--- src/rtl/xbar_slave_arbiter_pkg.sv ---
// Shared cross-bar definitions: bus widths, command encodings and the
// slave-port arbiter state encoding.
package interface_connection;

    localparam int unsigned ADDR_WIDTH = 32;
    localparam int unsigned DATA_WIDTH = 32;

    localparam logic CMD_READ  = 1'b0;
    localparam logic CMD_WRITE = 1'b1;

    typedef enum logic [1:0] {
        IDLE = 2'd0,
        REQ  = 2'd1,
        RESP = 2'd2
    } arb_state_t;

endpackage

--- src/rtl/xbar_slave_arbiter_rr.sv ---
// Combinational round-robin picker: first asserted request at or after ptr,
// searching upward with wrap-around.
module rr_arbiter #(
    parameter int unsigned N_REQ = 4,
    parameter int unsigned IDX_W = $clog2(N_REQ)
) (
    input  logic [N_REQ-1:0] req,
    input  logic [IDX_W-1:0] ptr,
    output logic [IDX_W-1:0] grant_idx_c,
    output logic             grant_valid_c
);

    logic [IDX_W-1:0] idx;

    always_comb begin
        grant_idx_c   = '0;
        grant_valid_c = 1'b0;
        idx           = '0;
        for (int unsigned i = 0; i < N_REQ; i++) begin
            idx = ptr + IDX_W'(i);
            if (!grant_valid_c && req[idx]) begin
                grant_idx_c   = idx;
                grant_valid_c = 1'b1;
            end
        end
    end

endmodule

--- src/rtl/xbar_slave_arbiter.sv ---
// Per-slave-port arbiter: locks one master onto the slave until it acks,
// then returns ack and next-cycle read data to that master only.
module xbar_slave_arbiter
    import interface_connection::*;
#(
    parameter int unsigned N_MASTERS  = 4,
    parameter int unsigned ADDR_WIDTH = interface_connection::ADDR_WIDTH,
    parameter int unsigned DATA_WIDTH = interface_connection::DATA_WIDTH,
    parameter int unsigned IDX_W      = $clog2(N_MASTERS)
) (
    input  logic                                 clk,
    input  logic                                 rst,
    input  logic [N_MASTERS-1:0]                 m_req,
    input  logic [N_MASTERS-1:0][ADDR_WIDTH-1:0] m_addr,
    input  logic [N_MASTERS-1:0]                 m_cmd,
    input  logic [N_MASTERS-1:0][DATA_WIDTH-1:0] m_wdata,
    output logic [N_MASTERS-1:0]                 m_ack,
    output logic [N_MASTERS-1:0][DATA_WIDTH-1:0] m_rdata,
    output logic [N_MASTERS-1:0]                 m_rvalid,
    output logic                                 s_req,
    output logic [ADDR_WIDTH-1:0]                s_addr,
    output logic                                 s_cmd,
    output logic [DATA_WIDTH-1:0]                s_wdata,
    input  logic                                 s_ack,
    input  logic [DATA_WIDTH-1:0]                s_rdata,
    output logic [IDX_W-1:0]                     grant_id
);

    localparam logic [1:0] S_IDLE = IDLE;
    localparam logic [1:0] S_REQ  = REQ;
    localparam logic [1:0] S_RESP = RESP;

    logic [1:0]       state, state_nxt;
    logic [IDX_W-1:0] ptr, ptr_nxt;
    logic [IDX_W-1:0] grant_nxt;
    logic [IDX_W-1:0] arb_idx;
    logic             arb_valid;

    rr_arbiter #(
        .N_REQ (N_MASTERS),
        .IDX_W (IDX_W)
    ) u_rr (
        .req           (m_req),
        .ptr           (ptr),
        .grant_idx_c   (arb_idx),
        .grant_valid_c (arb_valid)
    );

    always_ff @(posedge clk) begin
        if (rst) begin
            state    <= S_IDLE;
            ptr      <= '0;
            grant_id <= '0;
        end else begin
            state    <= state_nxt;
            ptr      <= ptr_nxt;
            grant_id <= grant_nxt;
        end
    end

    // Slave-side routing is a live mux of the locked master; returns go to it alone.
    always_comb begin
        state_nxt = state;
        ptr_nxt   = ptr;
        grant_nxt = grant_id;
        s_req     = 1'b0;
        s_addr    = '0;
        s_cmd     = 1'b0;
        s_wdata   = '0;
        m_ack     = '0;
        m_rdata   = '0;
        m_rvalid  = '0;
        case (state)
            S_IDLE: begin
                if (arb_valid) begin
                    grant_nxt = arb_idx;
                    state_nxt = S_REQ;
                end
            end
            S_REQ: begin
                s_req           = 1'b1;
                s_addr          = m_addr[grant_id];
                s_cmd           = m_cmd[grant_id];
                s_wdata         = m_wdata[grant_id];
                m_ack[grant_id] = s_ack;
                if (s_ack) begin
                    ptr_nxt   = grant_id + IDX_W'(1);
                    state_nxt = (m_cmd[grant_id] == CMD_READ) ? S_RESP : S_IDLE;
                end
            end
            S_RESP: begin
                m_rdata[grant_id]  = s_rdata;
                m_rvalid[grant_id] = 1'b1;
                state_nxt          = S_IDLE;
            end
            default: state_nxt = S_IDLE;
        endcase
    end

    // Protocol checks: stray slave acks and masters abandoning a locked request.
    always_ff @(posedge clk) begin
        if (!rst) begin
            assert (!(s_ack && state != S_REQ))
                else $error("s_ack outside REQ state");
            assert (!(state == S_REQ && !m_req[grant_id]))
                else $error("granted master dropped m_req before ack");
        end
    end

endmodule

--- config.mk ---
export PLATFORM = ihp-sg13g2
export DESIGN_NAME = xbar_slave_arbiter
export DESIGN_NICKNAME = d
export VERILOG_FILES = /design/src/rtl/xbar_slave_arbiter_pkg.sv /design/src/rtl/xbar_slave_arbiter_rr.sv /design/src/rtl/xbar_slave_arbiter.sv
export SDC_FILE = /design/constraint.sdc
export NUM_CORES = 1
export LEC_CHECK = 0
export BUFFER_PORTS_ARGS = -buffer_cell sg13g2_buf_2
export CORE_ASPECT_RATIO = 2
export CORE_MARGIN = 17
export CORE_UTILIZATION = 34
export DETAILED_ROUTE_END_ITERATION = 6
export GPL_TIMING_DRIVEN = 0
export MAX_ROUTING_LAYER = Metal4
export PLACE_DENSITY = 0.9
export RECOVER_POWER = 100
export SYNTH_ARGS = -nofsm -noshare
export SYNTH_HDL_FRONTEND = slang
export SYNTH_SLANG_ARGS = --single-unit
--- constraint.sdc ---
create_clock -name clk -period 1.4 [get_ports clk]
set_clock_uncertainty 0.2 [all_clocks]
set_input_delay 0.14 -clock clk [delete_from_list [all_inputs] [get_ports clk]]
set_output_delay 0.14 -clock clk [all_outputs]
set_load 0.02 [all_outputs]
--- ihp-sg13g2_excerpts/config.mk ---
# From ihp-sg13g2/config.mk (excerpt)
# The design's config.mk overrides what is set with ?=.
export DONT_USE_CELLS += \
sg13g2_lgcp_1 \
sg13g2_sighold \
sg13g2_slgcp_1 \
sg13g2_dfrbp_2
export MIN_ROUTING_LAYER    ?= Metal2
export MAX_ROUTING_LAYER    ?= Metal5
--- ihp-sg13g2_excerpts/tech.lef ---
# From ihp-sg13g2/lef/sg13g2_tech.lef (excerpt)
LAYER Metal2
  TYPE ROUTING ;
  DIRECTION VERTICAL ;
  PITCH 0.48 ;
  WIDTH 0.20 ;
END Metal2
LAYER Metal3
  TYPE ROUTING ;
  DIRECTION HORIZONTAL ;
  PITCH 0.42 ;
  WIDTH 0.20 ;
END Metal3
LAYER Metal4
  TYPE ROUTING ;
  DIRECTION VERTICAL ;
  PITCH 0.48 ;
  WIDTH 0.20 ;
END Metal4
LAYER Metal5
  TYPE ROUTING ;
  DIRECTION HORIZONTAL ;
  PITCH 0.42 ;
  WIDTH 0.20 ;
END Metal5
# From ihp-sg13g2/lef/sg13g2_stdcell.lef (excerpt)
SITE CoreSite
  CLASS CORE ;
  SIZE 0.48 BY 3.78 ;
END CoreSite
--- ihp-sg13g2_excerpts/setRC.tcl ---
# From ihp-sg13g2/setRC.tcl (excerpt)
# kohm/um and pF/um, for estimates until the routed wires are extracted.
set_layer_rc -layer Metal2 -resistance 2.53519E-03 -capacitance 1.69121E-04
set_layer_rc -layer Metal3 -resistance 1.54329E-03 -capacitance 1.82832E-04
set_layer_rc -layer Metal4 -resistance 6.31424E-04 -capacitance 1.66454E-04
set_layer_rc -layer Metal5 -resistance 6.84051E-04 -capacitance 8.57431E-05
set_wire_rc -signal -resistance 2.07259E-03 -capacitance 1.73072E-04
set_wire_rc -clock -resistance 2.48603E-03 -capacitance 1.44812E-04
--- ihp-sg13g2_excerpts/cells.lib ---
/* Excerpt of the cell library that the flow read, with its values unchanged. Cells: for some kinds
   of gate, the type with the most instances after synthesis (run 1). It also covers part of the
   worst setup path after synthesis (run 1). Delay tables are given for some arcs of that path, cut
   to the rows and columns near its slews and loads. Where several tables fit an arc's edges, the
   slowest sets its delay; tables that set no delay on this path are left out. Further tables are
   examples, with their first few index points only. Other cells, attributes and tables are omitted.
   */
/* ihp-sg13g2/lib/sg13g2_stdcell_typ_1p20V_25C.lib */
library (sg13g2_stdcell_typ_1p20V_25C) {
  delay_model : table_lookup;
  capacitive_load_unit (1,pf);
  leakage_power_unit : "1pW";
  time_unit : "1ns";
  voltage_unit : "1V";
  nom_temperature : 25;
  nom_voltage : 1.2;
  operating_conditions (sg13g2_stdcell_typ_1p20V_25C) {
    process : 1;
    temperature : 25;
    voltage : 1.2;
  }
  power_lut_template (POWER_7x7ds1) {
    variable_1 : input_transition_time;
    variable_2 : total_output_net_capacitance;
  }
  lu_table_template (TIMING_DELAY_7x7ds1) {
    variable_1 : input_net_transition;
    variable_2 : total_output_net_capacitance;
  }
  cell (sg13g2_and2_1) {
    area : 9.072;
    cell_leakage_power : 137.61;
    pin (X) {
      direction : "output";
      function : "(A*B)";
      timing () {
        related_pin : "B";
        timing_sense : positive_unate;
        timing_type : combinational;
        cell_fall (TIMING_DELAY_7x7ds1) {
          index_1 ("0.0186, 0.0966");
          index_2 ("0.001, 0.0234");
          values ( \
            "0.0614448, 0.117965", \
            "0.0973659, 0.155017" \
          );
        }
      }
      internal_power () {
        related_pin : "B";
        rise_power (POWER_7x7ds1) {
          index_1 ("0.0186, 0.0966, 0.174");
          index_2 ("0.001, 0.0234");
          values ( \
            "0.00794628, 0.00835555", \
            "0.00769558, 0.00806195", \
            "0.00764991, 0.00795531" \
          );
        }
      }
    }
    pin (A) {
      direction : "input";
      capacitance : 0.00254256;
      rise_capacitance : 0.00254437;
      fall_capacitance : 0.00254074;
    }
    pin (B) {
      direction : "input";
      capacitance : 0.00253612;
      rise_capacitance : 0.0025895;
      fall_capacitance : 0.00248274;
    }
  }
  cell (sg13g2_buf_2) {
    area : 9.072;
    cell_leakage_power : 181.545;
    pin (X) {
      direction : "output";
      function : "A";
      timing () {
        related_pin : "A";
        timing_sense : positive_unate;
        timing_type : combinational;
        cell_rise (TIMING_DELAY_7x7ds1) {
          index_1 ("0.0186, 0.0966, 0.174");
          index_2 ("0.078, 0.1296");
          values ( \
            "0.169967, 0.241918", \
            "0.20844, 0.280341", \
            "0.234213, 0.306203" \
          );
        }
      }
    }
    pin (A) {
      direction : "input";
      capacitance : 0.00261926;
      rise_capacitance : 0.002663;
      fall_capacitance : 0.00257552;
    }
  }
  cell (sg13g2_buf_8) {
    area : 23.5872;
    pin (X) {
      direction : "output";
      function : "A";
      timing () {
        related_pin : "A";
        timing_sense : positive_unate;
        timing_type : combinational;
        cell_rise (TIMING_DELAY_7x7ds1) {
          index_1 ("0.0186, 0.0966, 0.174");
          index_2 ("0.001, 0.1872");
          values ( \
            "0.0558704, 0.128711", \
            "0.0936785, 0.167695", \
            "0.118276, 0.194256" \
          );
        }
      }
    }
    pin (A) {
      direction : "input";
      capacitance : 0.00856578;
      rise_capacitance : 0.00870885;
      fall_capacitance : 0.00842272;
    }
  }
  cell (sg13g2_dfrbpq_1) {
    area : 48.9888;
    pin (Q) {
      direction : "output";
      function : "IQ";
      timing () {
        related_pin : "CLK";
        timing_sense : non_unate;
        timing_type : rising_edge;
        cell_rise (TIMING_DELAY_7x7ds1) {
          index_1 ("0.0186, 0.0966");
          index_2 ("0.0234, 0.039");
          values ( \
            "0.221556, 0.264872", \
            "0.259702, 0.303134" \
          );
        }
      }
    }
    pin (CLK) {
      direction : "input";
      capacitance : 0.00276968;
      rise_capacitance : 0.00296935;
      fall_capacitance : 0.00253673;
    }
    pin (D) {
      direction : "input";
      capacitance : 0.00141962;
      rise_capacitance : 0.00140953;
      fall_capacitance : 0.00142972;
    }
    pin (RESET_B) {
      direction : "input";
      capacitance : 0.00508666;
      rise_capacitance : 0.00509659;
      fall_capacitance : 0.00507838;
    }
    ff (IQ,IQN) {
      clear : "RESET_B'";
      clocked_on : "CLK";
      next_state : "D";
    }
  }
  cell (sg13g2_mux4_1) {
    area : 38.1024;
    cell_leakage_power : 464.975;
    pin (X) {
      direction : "output";
      function : "(A0*(!S0*!S1))+(A1*(S0*!S1))+(A2*(!S0*S1))+(A3*(S0*S1))";
      timing () {
        related_pin : "S0";
        timing_sense : negative_unate;
        timing_type : combinational;
        when : "(A2 * !A3 * S1)";
        cell_fall (TIMING_DELAY_7x7ds1) {
          index_1 ("0.0966, 0.174, 0.3294, 0.6408");
          index_2 ("0.001, 0.0234");
          values ( \
            "0.234428, 0.315231", \
            "0.259685, 0.3404", \
            "0.296848, 0.377372", \
            "0.352369, 0.433161" \
          );
        }
      }
      internal_power () {
        related_pin : "S1";
        rise_power (POWER_7x7ds1) {
          index_1 ("0.0186, 0.0966, 0.174");
          index_2 ("0.001, 0.0234");
          values ( \
            "0.00743647, 0.00773567", \
            "0.00772987, 0.00809227", \
            "0.00800182, 0.00827592" \
          );
        }
      }
    }
    pin (A0) {
      direction : "input";
      capacitance : 0.0027824;
      rise_capacitance : 0.00282588;
      fall_capacitance : 0.00273892;
    }
    pin (A1) {
      direction : "input";
      capacitance : 0.00275974;
      rise_capacitance : 0.00280055;
      fall_capacitance : 0.00271894;
    }
    pin (A2) {
      direction : "input";
      capacitance : 0.00278105;
      rise_capacitance : 0.0028228;
      fall_capacitance : 0.0027393;
    }
    pin (A3) {
      direction : "input";
      capacitance : 0.00284281;
      rise_capacitance : 0.00288339;
      fall_capacitance : 0.00280222;
    }
    pin (S0) {
      direction : "input";
      capacitance : 0.00824878;
      rise_capacitance : 0.00983066;
      fall_capacitance : 0.0066669;
    }
    pin (S1) {
      direction : "input";
      capacitance : 0.00501805;
      rise_capacitance : 0.0050733;
      fall_capacitance : 0.0049628;
    }
  }
  cell (sg13g2_nor2_1) {
    area : 7.2576;
    cell_leakage_power : 82.9235;
    pin (Y) {
      direction : "output";
      function : "!(A+B)";
    }
    pin (A) {
      direction : "input";
      capacitance : 0.00304068;
      rise_capacitance : 0.00301218;
      fall_capacitance : 0.00306918;
    }
    pin (B) {
      direction : "input";
      capacitance : 0.00291906;
      rise_capacitance : 0.00299277;
      fall_capacitance : 0.00284534;
    }
  }
}
======== Yosys cells after proc, flatten, opt, wreduce, memory -nomap -nowiden ========
Index checks and enable logic that the tools add are counted.
operators by class
  order comparisons ....................... 6
  bitwise gates (word level) .............. 2
  multipliers ............................. 0
  eq/ne operators ......................... 4
  add/subtract/negate cells ............... 4
  divide/modulo/power cells ............... 0
  reduce and logical (&&, ||, !) cells .... 11
  shift operators ......................... 0
  muxes and demuxes ....................... 37
operators with widths
  cell                                                               count
  2-to-1 mux 32 bit                                                  5
  bitwise AND 128 bit                                                1
  binary-select mux 32 bit (select 2 bit)                            2
  2-to-1 mux 128 bit                                                 1
  demux 32 bit (select 2 bit)                                        1
  less-than comparator 2 x 3 -> 1 bit, second input constant         5
  2-to-1 mux 2 bit                                                   7
  2-to-1 mux 1 bit                                                   12
  binary-select mux 1 bit (select 2 bit)                             5
  2-to-1 mux 4 bit                                                   2
  AND reduction 2 bit                                                3
  adder 2 x 1 -> 2 bit, second input constant                        2
  adder 2 bit, second input constant                                 2
  bitwise AND 4 bit                                                  1
  logical AND 1 bit                                                  4
  inequality test 2 bit, second input constant                       2
  case mux 2 bit (2 select lines)                                    1
  zero test 1 bit                                                    3
  demux 1 bit (select 2 bit)                                         1
  == test 2 x 1 -> 1 bit, second input constant                      1
  == test 2 bit, second input constant                               1
  greater-or-equal comparator 2 x 1 -> 1 bit, second input constant  1
  zero test 2 bit                                                    1
word-level totals
  flip-flop bits (word level) ............. 6
  ROM bits ................................ 0
  latch bits .............................. 0
  memory bits (writable) .................. 0
  logic and storage cells ................. 67
  input port bits ......................... 299
  memories ................................ 0

======== Longest topological paths before layout ========
Gate-level depths: netlist (run 1).
  word-level depth ........................ 14
  depth in mapped cells ................... 6
  depth with buffers taken out ............ 5

======== Cells and area by module ========
From an unflattened synthesis (run 1), not the netlist that was laid out.
unflattened totals
  cell total of the unflattened synthesis .. 348
  area total of the unflattened synthesis .. 5517.6 um^2
modules (own cells, without submodules)
  module              times used  area each (um^2)  sequential area each (um^2)  cells an instance
  xbar_slave_arbiter  1           5381.5            293.9                        334
  rr_arbiter          1           136.1             0.0                          14

======== Least setup slack after synthesis (run 1) ========
Ideal clock, no wire load.
  path kind ............................... reg2out
  start point ............................. reg grant_id[0]
  end point ............................... out s_addr[0]
  path slack .............................. 0.114 ns
  data arrival time ....................... 0.946 ns
  stages on the path, launching flop included .. 5
  path through ............................ dfrbpq_1 buf_8 buf_2 mux4_1 and2_1
on the way
  longest elaborated chain between the ends .. 3
RTL lines
  item                                     line                      RTL
  start: declaration                       xbar_slave_arbiter.sv:26  output logic [IDX_W-1:0] grant_id
  start signal: assignment                 xbar_slave_arbiter.sv:57  grant_id <= grant_nxt;
  binary-select mux 32 bit (select 2 bit)  xbar_slave_arbiter.sv:82  s_addr = m_addr[grant_id];
  2-to-1 mux 32 bit (implied by the code)  xbar_slave_arbiter.sv:82
  2-to-1 mux 32 bit                        xbar_slave_arbiter.sv:73  case (state)
  end: declaration                         xbar_slave_arbiter.sv:21  output logic [ADDR_WIDTH-1:0] s_addr,
Every way passes these cells. The select of a mux whose other input is x is not followed.

======== Cells and area after synthesis (run 1), for the excerpt's cell types ========
cells by type
  cell type         count  area (um^2)
  and2_1            193    1750.9
  mux4_1            65     2476.7
  buf_2             18     163.3
  buf_8             10     235.9
  nor2_1            8      58.1
  dfrbpq_1          6      293.9
  other types (20)  52     542.4
  all cells         352    5521.1

======== Cell delays on the worst setup path before layout (run 1) ========
Ideal clock, no wire load.
launch
  path kind ............................... reg2out
  launch clock arrival .................... 0.0000 ns
arcs
  cell type  pins      transitions   input slew (ns)  fanout  load capacitance (pF)  arc delay (ns)
  dfrbpq_1   CLK to Q  rise to rise  0.0000           2       0.0287                 0.2272
  buf_8      A to X    rise to rise  0.1244           9       0.0403                 0.1183
  buf_2      A to X    rise to rise  0.0378           10      0.0983                 0.2078
  mux4_1     S0 to X   rise to fall  0.2082           1       0.0025                 0.2732
  and2_1     B to X    fall to fall  0.0397           1       0.0200                 0.1193
end of the path
  data arrival time ....................... 0.9458 ns
  data required time ...................... 1.0600 ns
  path slack .............................. 0.1142 ns

==> flow_summary.ini, run 1 <==
[power_and_ir_drop]
power_switching_share_pct = 35.1
power_switching_uw = 828
vdd.ir_drop.worst_v = 0.00169
internal_power_uw = 1530
comb_power_share_pct = 79.5
power.total_uw = 2360
relative_contribution_of_sequential_cells_to_total_power_pct = 11.0
power_frac_clock_pct = 9.5
powerDensity_nw_per_um2 = 171
leakagePower_uw = 0.385

[cells_and_area]
design.final.nets = 1233
final_cell_area_um2 = 13800
final_common_cell = buf_2
multiInputGateArea_um2 = 4730
fill_cells = 439
synthToLayoutAreaGrowth_pct = 149
layout.area.seq_um2 = 299
layout_common_cells = 406 x buf_2, 159 x and2_1, 145 x buf_8, 65 x mux4_1, 34 x and2_2
antennaDiodeCount = 0
drive_above_1_share_pct = 68.1

[synth]
yosysUniqueCellTypes = 26
yosys_warnings = 1
syn_area_um2 = 5520
synthXorXnorAreaFrac_pct = 0
post_synth_mux_area_share_pct = 44.9
post_synth_main_area_contributors = mux4_1 45%, and2_1 32%, dfrbpq_1 5.3%
synth_comb_area_leader = multiplexers
synthesis.area_per_instance_um2 = 15.7
yosysTopAreaCellShare_pct = 44.9
synth-compound-area-share_pct = 2.56
synth_top_area_cell = mux4_1
synth_cells = 352
yosys_register_bits = 6
synth_simple_gate_area_share_pct = 36.8
seq_area_frac_synth_pct = 5.32

[place]
pre_cts_ws_ns = -0.997
place_hpwl_um = 30700
placed_cell_area_um2 = 10400
gpl.final_weighted_congestion = 0.901
io_buffer_count = 502

[timing]
timing.final.crit_share_pct = 113
timing.final.crit_period_ns = 1.58
fanout_violations = 0
timing.final.max_slew_violations = 0
grt_setup_unrepaired = true
setup_total_negative_slack_ns = -12.04
setup_violations = 169
layout_setup_ws_ns = -0.180
worst_pin_slew_ns = 0.236
worst_hold_slack_ns = 0.101
achievable-frequency_mhz = 633
report.final.hold_viol_count = 0
timing.slew.headroom_pct = 90.6

[outcome]
status = finished, violations left
failing_checks = negative setup slack

[critical_path]
r2r_start = ptr[1]
dominant_cell_type_by_count_on_the_critical_path = buf_8
cp_slowest_stage_delay_ns = 0.21
path_class = flip-flop to output port
worst-r2r-cell-count = 6
reg2reg_slack_ns = 0.01
timing.critical_path.buf_inv = 5
worst_setup_path_end_kind = output port
crit_required_ns = 1.06
cp-start-kind = flip-flop
critPathMaxFanout = 8
arrival_ns = 1.24
critical_path.slowest_cell = dfrbpq_2
cpLargestDelayFamily = buffers and inverters
timing.rr.end = grant_id[1]
crit_path_cell_trace = buf_8 > buf_1 > nand2_2 > nor2_2 > buf_2 > buf_8 > and2_1 > buf_8

[floorplanning]
floorplan.die_area_um2 = 26600
core_um2 = 15900
initial_core_utilization_pct = 34.6
num_io_pins = 503
die_width_um = 124
die_h_um = 214
rows = 47
number_of_well_tap_cells_placed = 0

[drt]
dr_total_vias = 6097
number_of_iterations_in_the_first_detailed_routing_pass = 4
dr.first_iter.drc_count = 640
drc_errors = 0
totalWireLength_um = 43800
routedWlPerCell_um = 46.9
via_per_inst = 6.54
ant_nets = 0

[min_path]
min_path_type = input pin to flip-flop
hold_depth = 3
hold_path_end = state[0]
hp-start = s_ack

[job]
timing.max_cap.violations = 0

[cts]
worst_skew_pair.late_latency_ns = 0.12
numClockSinks = 6
cts.clk_slew.worst_paths_ns = 0.02
clockBufferDepth = 2
cts_tree = done
cts_made_buffers = 3
cts_htree_levels = 1
cts-root-buf = buf_8

[global_route]
globalRoute.totalOverflow = 0
antenna_found_initial = 0
groute.usage.overall_pct = 27.2
pin_count_of_the_biggest_net_entering_global_routing = 9
wire_length_of_the_first_global_routing_pass_um = 53200
number_of_global_route_vias_before_repair = 5432
## per-stage QoR
| stage | instances | utilization (%) |
|---|---|---|
| 6_report | 932 | 86.3 |
| 5_1_grt | 932 | 86.3 |
| 4_1_cts | 924 | 77.8 |
| 3_5_place_dp | 894 | 65.0 |
| 3_3_place_gp | 859 | 63.4 |
| 2_1_floorplan | 357 | - |
## Yosys cell counts
library cell  instances
or3_1                 1
tiehi                 1
nor4_1                3
and2_1              193
buf_1                 5
buf_2                18
buf_16                1
nand2b_1              2
nor3_1                3
buf_4                 4
a21oi_1               6
nor2_1                8
dfrbpq_1              6
a21o_1                1
buf_8                10
a221oi_1              3
a22oi_1               2
nand2b_2              1
nor2_2                3
nor2b_1               3
mux4_1               65
o21ai_1               1
nand2_2               1
inv_1                 6
nor3_2                1
nand2_1               4
## metal layers
metal   wire, µm  global-route usage, %  up-vias
Metal1         -                      -     2479
Metal2     19500                   48.9     3035
Metal3     19400                   29.2      583
Metal4      4940                   2.66        0
Metal5         0                      -        -
## cell type report
class / instances / area share (%)
inverter: 6 / 0.250
sequential: 6 / 2.18
tie: 6 / 0.316
timing repair buffer: 577 / 57.2
multi-input combinational: 301 / 34.4
clock buffer: 3 / 0.514
buffer: 33 / 5.22
## how the worst max path moves through the flow
stage,startpoint,endpoint,slack (ns),cells after the start
6_report,grant_id[0],m_rdata[113],-0.18,8
5_1_grt,grant_id[0],m_rdata[113],-0.23,8
4_1_cts,grant_id[0],s_addr[28],-0.07,8
3_5_place_dp,grant_id[0],s_addr[28],-1.0,9
3_3_place_gp,grant_id[0],m_rdata[19],-0.07,6
2_1_floorplan,grant_id[0],s_addr[0],0.11,4
## what timing repair did
| item | CTS | global route |
|---|---|---|
| setup buffers | 32 | 12 |
| endpoints found under the setup margin | 200 | 190 |
| hold buffers | 1 | 0 |
| pin swaps | 40 | 12 |
| gates resized for setup | 194 | 123 |
| hold endpoints to repair | 6 | 0 |
## worst register-to-register path: stages, from the launching register on
cell,delay [ns]
dfrbpq_1,0.17
buf_2,0.11
inv_1,0.07
nor4_1,0.25
o21ai_1,0.13
nor2b_1,0.10
a221oi_1,0.19
## flip-flops by register name, indices dropped and copies added (netlist names)
name and flops:
state 2, grant_id 2, ptr 2
## power groups by stage
stage	clock network [µW]	registers, µW	logic (µW)
floorplan	0	257	786
global placement	0	256	1340
detailed placement	0	257	1410
CTS	213	257	1660
global route	228	260	1930
finish	224	259	1870
## kinds of logic after synthesis
logic type      count (synthesis)
mux                            65
flops                           6
compound gates                 13
buf+inv                        44
simple gates                  223
other cells                     1
Note: power is estimated with default switching activity, not from simulation.
==> run 2: changes to the inputs <==
- PLACE_DENSITY: 0.9 -> unset
- PLACE_DENSITY_LB_ADDON: unset -> 0.1
==> run 2 against run 1 <==
The flow still finishes with violations (negative setup slack); highest routed layer unchanged; clock power down 5%; critical path type unchanged; routed wire length down 18%; largest cell class unchanged; fmax up 7.2%.
==> flow_summary.ini, run 2 (synthesis gave the netlist of run 1 again) <==
[outcome]
status = finished, violations left
failing_checks = negative setup slack

[power_and_ir_drop]
power.total_uw = 2190
powerDensity_nw_per_um2 = 171
power_frac_clock_pct = 9.7
comb_power_share_pct = 78.6
power_switching_share_pct = 32.9
vdd.ir_drop.worst_v = 0.00259
relative_contribution_of_sequential_cells_to_total_power_pct = 11.7
leakagePower_uw = 0.393
internal_power_uw = 1470
power_switching_uw = 722

[floorplanning]
number_of_well_tap_cells_placed = 0
die_width_um = 124
num_io_pins = 503
initial_core_utilization_pct = 34.6
die_h_um = 214
floorplan.die_area_um2 = 26600
rows = 47
core_um2 = 15900

[cells_and_area]
reg.largest.list = grant_id: 2 flops, ptr: 2 flops, state: 2 flops
final_common_cell = buf_2
drive_above_1_share_pct = 65.0
layout_common_cells = 450 x buf_2, 179 x and2_1, 97 x buf_8, 65 x mux4_1, 28 x buf_1
design.final.nets = 1227
multiInputGateArea_um2 = 4680
final_cell_area_um2 = 12800
layout.area.seq_um2 = 298
antennaDiodeCount = 0
fill_cells = 598
synthToLayoutAreaGrowth_pct = 132

[critical_path]
cp-start-kind = flip-flop
r2r_start = grant_id[0]
worst-r2r-cell-count = 8
arrival_ns = 1.13
crit_required_ns = 1.06
reg2reg_slack_ns = 0.09
critPathMaxFanout = 8
path_class = flip-flop to output port
worst_setup_path_end_kind = output port
timing.rr.end = state[1]

[global_route]
antenna_found_initial = 0
number_of_global_route_vias_before_repair = 5198
pin_count_of_the_biggest_net_entering_global_routing = 9
globalRoute.totalOverflow = 0
groute.usage.overall_pct = 23.2
wire_length_of_the_first_global_routing_pass_um = 46500

[timing]
setup_total_negative_slack_ns = -3.36
fanout_violations = 0
grt_setup_unrepaired = true
timing.final.max_slew_violations = 0
timing.final.crit_share_pct = 105
timing.final.crit_period_ns = 1.47
layout_setup_ws_ns = -0.0735
report.final.hold_viol_count = 0
worst_pin_slew_ns = 0.190
setup_violations = 121
achievable-frequency_mhz = 679
timing.slew.headroom_pct = 92.4

[cts]
cts-root-buf = buf_8
numClockSinks = 6
worst_skew_pair.late_latency_ns = 0.12
cts_made_buffers = 3
cts_tree = done
cts_htree_levels = 1
cts.clk_slew.worst_paths_ns = 0.02
clockBufferDepth = 2

[min_path]
hold_path_end = state[0]
hold_depth = 3
hp-start = s_ack
min_path_type = input pin to flip-flop

[drt]
dr_total_vias = 5307
via_per_inst = 5.73
routedWlPerCell_um = 38.5
drc_errors = 0
dr.first_iter.drc_count = 346
ant_nets = 0
totalWireLength_um = 35700
number_of_iterations_in_the_first_detailed_routing_pass = 4

[place]
gpl.final_weighted_congestion = 1.00
place_hpwl_um = 29200
pre_cts_ws_ns = -0.883
placed_cell_area_um2 = 10400
io_buffer_count = 502

[job]
timing.max_cap.violations = 0
-- run 2: cell count changes in the layout (fill, tap and decap cells not counted), sizes merged --
cell,before,now
buf,612,606
-- run 2: what timing repair did --
item | CTS | global route
pin swaps | 19 | 13
setup endpoints to repair | 200 | 178
setup buffers | 23 | 6
resized for setup | 150 | 75
hold endpoints to repair | 5 | 0
hold buffers | 1 | 0
-- run 2: layout make-up --
class	instances	area share, %
Tie cell	6	0.340
Inverter	6	0.269
Clock buffer	3	0.553
Sequential cell	6	2.32
Timing Repair Buffer	567	53.6
Multi-Input combinational cell	301	36.5
Buffer	37	6.34
-- run 2: power groups by stage --
stage | sequential (µW) | clock (µW) | combinational (µW)
final | 257 | 212 | 1720
after global routing | 258 | 224 | 1790
after CTS | 256 | 214 | 1630
after detailed placement | 255 | 0 | 1390
after global placement | 255 | 0 | 1320
after floorplan | 257 | 0 | 786
-- run 2: worst max-delay path, stage by stage (launching register included) --
cell      delay (ns)
dfrbpq_2        0.20
buf_16          0.09
buf_16          0.07
buf_16          0.06
buf_2           0.07
buf_8           0.09
mux4_1          0.24
and2_1          0.10
buf_8           0.09
-- run 2: per-layer routing --
metal / vias to the layer above / GRT usage (%) / routed length (µm)
Metal5: - / - / 0
Metal4: 0 / 1.25 / 1950
Metal3: 262 / 26.4 / 16500
Metal2: 2580 / 40.9 / 17200
Metal1: 2465 / - / -
-- run 2: how the worst max path moves through the flow --
stage	slack, ns	end	from	cells after the start
2_1_floorplan	0.11	s_addr[0]	grant_id[0]	4
3_3_place_gp	0.05	m_rdata[26]	grant_id[0]	6
6_report	-0.07	s_wdata[4]	grant_id[0]	8
3_5_place_dp	-0.88	s_addr[24]	grant_id[0]	9
5_1_grt	-0.14	m_rdata[17]	grant_id[0]	9
4_1_cts	-0.04	m_rdata[10]	grant_id[0]	9
-- run 2: per-stage QoR --
stage,hold slack (ns),utilization [%],instances
final,0.0468,80.3,926
after global placement,0.106,63.4,859
after detailed placement,0.113,65.0,894
after global routing,0.0531,80.3,926
after CTS,0.0407,75.2,920
after floorplan,-0.00728,-,357
==> run 3: changes to the inputs <==
- ABC_AREA: unset -> 1
- CORE_AREA: unset -> 17 17 154 157
- CORE_ASPECT_RATIO: 2 -> unset
- CORE_MARGIN: 17 -> unset
- CORE_UTILIZATION: 34 -> unset
- DIE_AREA: unset -> 0 0 171 174
==> run 3 against run 2 <==
The flow still finishes with violations (negative setup slack); largest power group unchanged; via count increased by 29%; global-route usage down 1.6 points; worst hold slack got worse by 0.032 ns; critical path depth is 1 higher; register-to-register slack hardly changed; area after synthesis down 11%; utilization fell by 5.4 points; synthesized cell count rose by 46%; final cell count grew 23%; power rose by 46%; largest cell class unchanged.
==> flow_summary.ini, run 3 <==
[cells_and_area]
layout.cells.non_filler = 1140
reg.largest.list = grant_id: 2 flops, ptr: 2 flops, state: 2 flops
layout_common_cells = 450 x buf_2, 135 x nor2_2, 130 x a22oi_1, 118 x buf_8, 64 x a21oi_1
synthToLayoutAreaGrowth_pct = 182
design.final.nets = 1441
antennaDiodeCount = 0
drive_above_1_share_pct = 70.5
final_common_cell = buf_2
finish.utilization_pct = 74.9
fill_cells = 813

[drt]
routedWlPerCell_um = 38.4
via_per_inst = 6.01
dr_total_vias = 6850
metal4_wirelength_um = 4420
number_of_iterations_in_the_first_detailed_routing_pass = 5
ant_nets = 0
highest-signal-layer = Metal4
drc_errors = 0
totalWireLength_um = 43700
metal2Wirelength_um = 19600
route.metal3.wl_um = 19700
dr.first_iter.drc_count = 705

[critical_path]
cpLargestDelayFamily = buffers and inverters
worst_setup_path_startpoint = grant_id[1]
critical_path.slowest_cell = dfrbpq_2
worst-path-stages = 9
r2r_start = ptr[0]
cp-start-kind = flip-flop
dominant_cell_type_by_count_on_the_critical_path = buf_16
critPathMaxFanout = 8
timing.rr.end = grant_id[1]
reg2reg_slack_ns = 0.08
crit_required_ns = 1.06
crit_end = s_wdata[11]
timing.critical_path.buf_inv = 6
arrival_ns = 1.23
path_class = flip-flop to output port
crit_path_cell_trace = buf_1 > nor2_2 > buf_8 > buf_16 > buf_16 > buf_16 > a22oi_1 > a21oi_1 > buf_2
worst_setup_path_end_kind = output port
cp_slowest_stage_delay_ns = 0.21
worst-r2r-cell-count = 13

[synth]
synthesis.area_per_instance_um2 = 9.62
syn_area_um2 = 4930
synth_most_common_cell = nor2_1
yosys_warnings = 1
ys.flop_type = dfrbpq_1
yosys_register_bits = 6
seq_area_frac_synth_pct = 5.96
yosysUniqueCellTypes = 27
yosysTopAreaCellShare_pct = 28.6
synth.cells.most_frequent = 142 x nor2_1, 130 x a22oi_1, 69 x a21oi_1
post_synth_main_area_contributors = a22oi_1 29%, nor2_1 21%, a21oi_1 13%
synth_cells = 513
synth_top_area_cell = a22oi_1

[power_and_ir_drop]
comb_power_share_pct = 87.5
power_switching_uw = 1360
relative_contribution_of_sequential_cells_to_total_power_pct = 8.7
powerDensity_nw_per_um2 = 230
power.total_uw = 3190
power_switching_share_pct = 42.5
vdd.ir_drop.worst_v = 0.00580
internal_power_uw = 1840
power_frac_clock_pct = 3.8
leakagePower_uw = 0.499

[timing]
timing.final.max_slew_violations = 0
timing.slew.headroom_pct = 93.1
grt_setup_unrepaired = true
worst_pin_slew_ns = 0.172
timing.final.crit_period_ns = 1.57
report.final.hold_viol_count = 0
timing.final.crit_share_pct = 112
setup_total_negative_slack_ns = -14.41
setup_violations = 173
achievable-frequency_mhz = 637
fanout_violations = 0
layout_setup_ws_ns = -0.170

[outcome]
failing_checks = negative setup slack
status = finished, violations left

[cts]
clockBufferDepth = 2
cts-root-buf = buf_4
numClockSinks = 6
cts_made_buffers = 3
worst_skew_pair.late_latency_ns = 0.16
cts_htree_levels = 1
cts.clk_slew.worst_paths_ns = 0.03
cts_tree = done

[floorplanning]
die_h_um = 174
num_io_pins = 503
initial_core_utilization_pct = 26.6
core_um2 = 18600
floorplan.die_area_um2 = 29800
rows = 36
number_of_well_tap_cells_placed = 0
die_width_um = 171

[global_route]
groute.usage.overall_pct = 21.6
number_of_global_route_vias_before_repair = 6243
globalRoute.totalOverflow = 0
pin_count_of_the_biggest_net_entering_global_routing = 9
antenna_found_initial = 0
wire_length_of_the_first_global_routing_pass_um = 51500

[place]
placed_cells_incl_taps = 1068
io_buffer_count = 502
place_hpwl_um = 31100
gpl.final_weighted_congestion = 0.842

[job]
timing.max_cap.violations = 0

[min_path]
min_path_type = input pin to flip-flop
## run 3: cell types whose count changed in the layout (fill, tap and decap cells not counted), moves of 15 or more
cell	before	now
mux4_1	65	0
nor2_1	8	24
nor2_2	3	135
a22oi_1	2	130
inv_1	5	40
buf_8	97	118
and2_1	179	1
a21oi_1	6	64
buf_1	28	46
buf_4	8	23
## run 3: final cells by class
cell class | count | area [µm²] | share of cell area (%)
tie cells | 6 | 43.5 | 0.313
clock buffers | 3 | 43.5 | 0.313
repair buffers | 620 | 7920 | 57.0
plain buffers | 48 | 1090 | 7.82
multi-input cells | 400 | 4130 | 29.7
inverters | 57 | 377 | 2.72
flip-flops and latches | 6 | 301 | 2.17
## run 3: metrics by stage
step	cell area (µm²)	worst slack, ns	hold WS, ns
5_1_grt	13900	-0.229	0.0323
2_1_floorplan	4970	0.131	-0.00728
6_report	13900	-0.170	0.0149
4_1_cts	12200	-0.104	0.00433
3_5_place_dp	9870	-0.390	0.112
3_3_place_gp	9520	0.0341	0.113
## run 3: repair_timing
action / CTS / global route
pin swaps: 39 / 43
setup buffers: 61 / 22
setup endpoints to repair: 174 / 189
gates resized for setup: 263 / 176
hold buffers: 1 / 0
endpoints found under the hold margin: 4 / 0
## run 3: metal layers
| layer | up-vias | global-route usage (%) |
|---|---|---|
| Metal1 | 3047 | - |
| Metal2 | 3294 | 38.2 |
| Metal3 | 509 | 25.2 |
| Metal4 | 0 | 0.623 |
| Metal5 | - | - |
## run 3: cells by family (layout without fill, tap and decap cells)
kind of cell,count (synthesis),count (layout),share of synthesized area (%)
simple gates,195,195,31.4
xor+xnor,2,2,0.589
buf+inv,106,728,19.7
other cells,1,6,0.147
compound gates,203,203,42.2
flops,6,6,5.96
## run 3: worst register-to-register path: cells and delay by family (launching register included)
family,cells,stage delay [ns]
AND/OR/NAND/NOR,8,0.43
buffers and inverters,4,0.29
flip-flops,1,0.22
AO/OA/AOI/OAI,1,0.06
## run 3: how the worst min path moves through the flow
stage	from	to	slack, ns	depth (start not counted)
global route	s_ack	state[0]	0.03	4
detailed placement	rst	state[0]	0.11	2
global placement	rst	ptr[0]	0.11	2
floorplan	rst	ptr[0]	-0.007	1
CTS	s_ack	state[0]	0.004	4
finish	s_ack	state[0]	0.01	4
## run 3: power groups by stage
stage | sequential [µW] | combinational, µW | clock [µW]
global route | 280 | 2930 | 133
detailed placement | 275 | 1830 | 0
finish | 279 | 2790 | 121
CTS | 277 | 2480 | 121
global placement | 275 | 1740 | 0
floorplan | 279 | 991 | 0
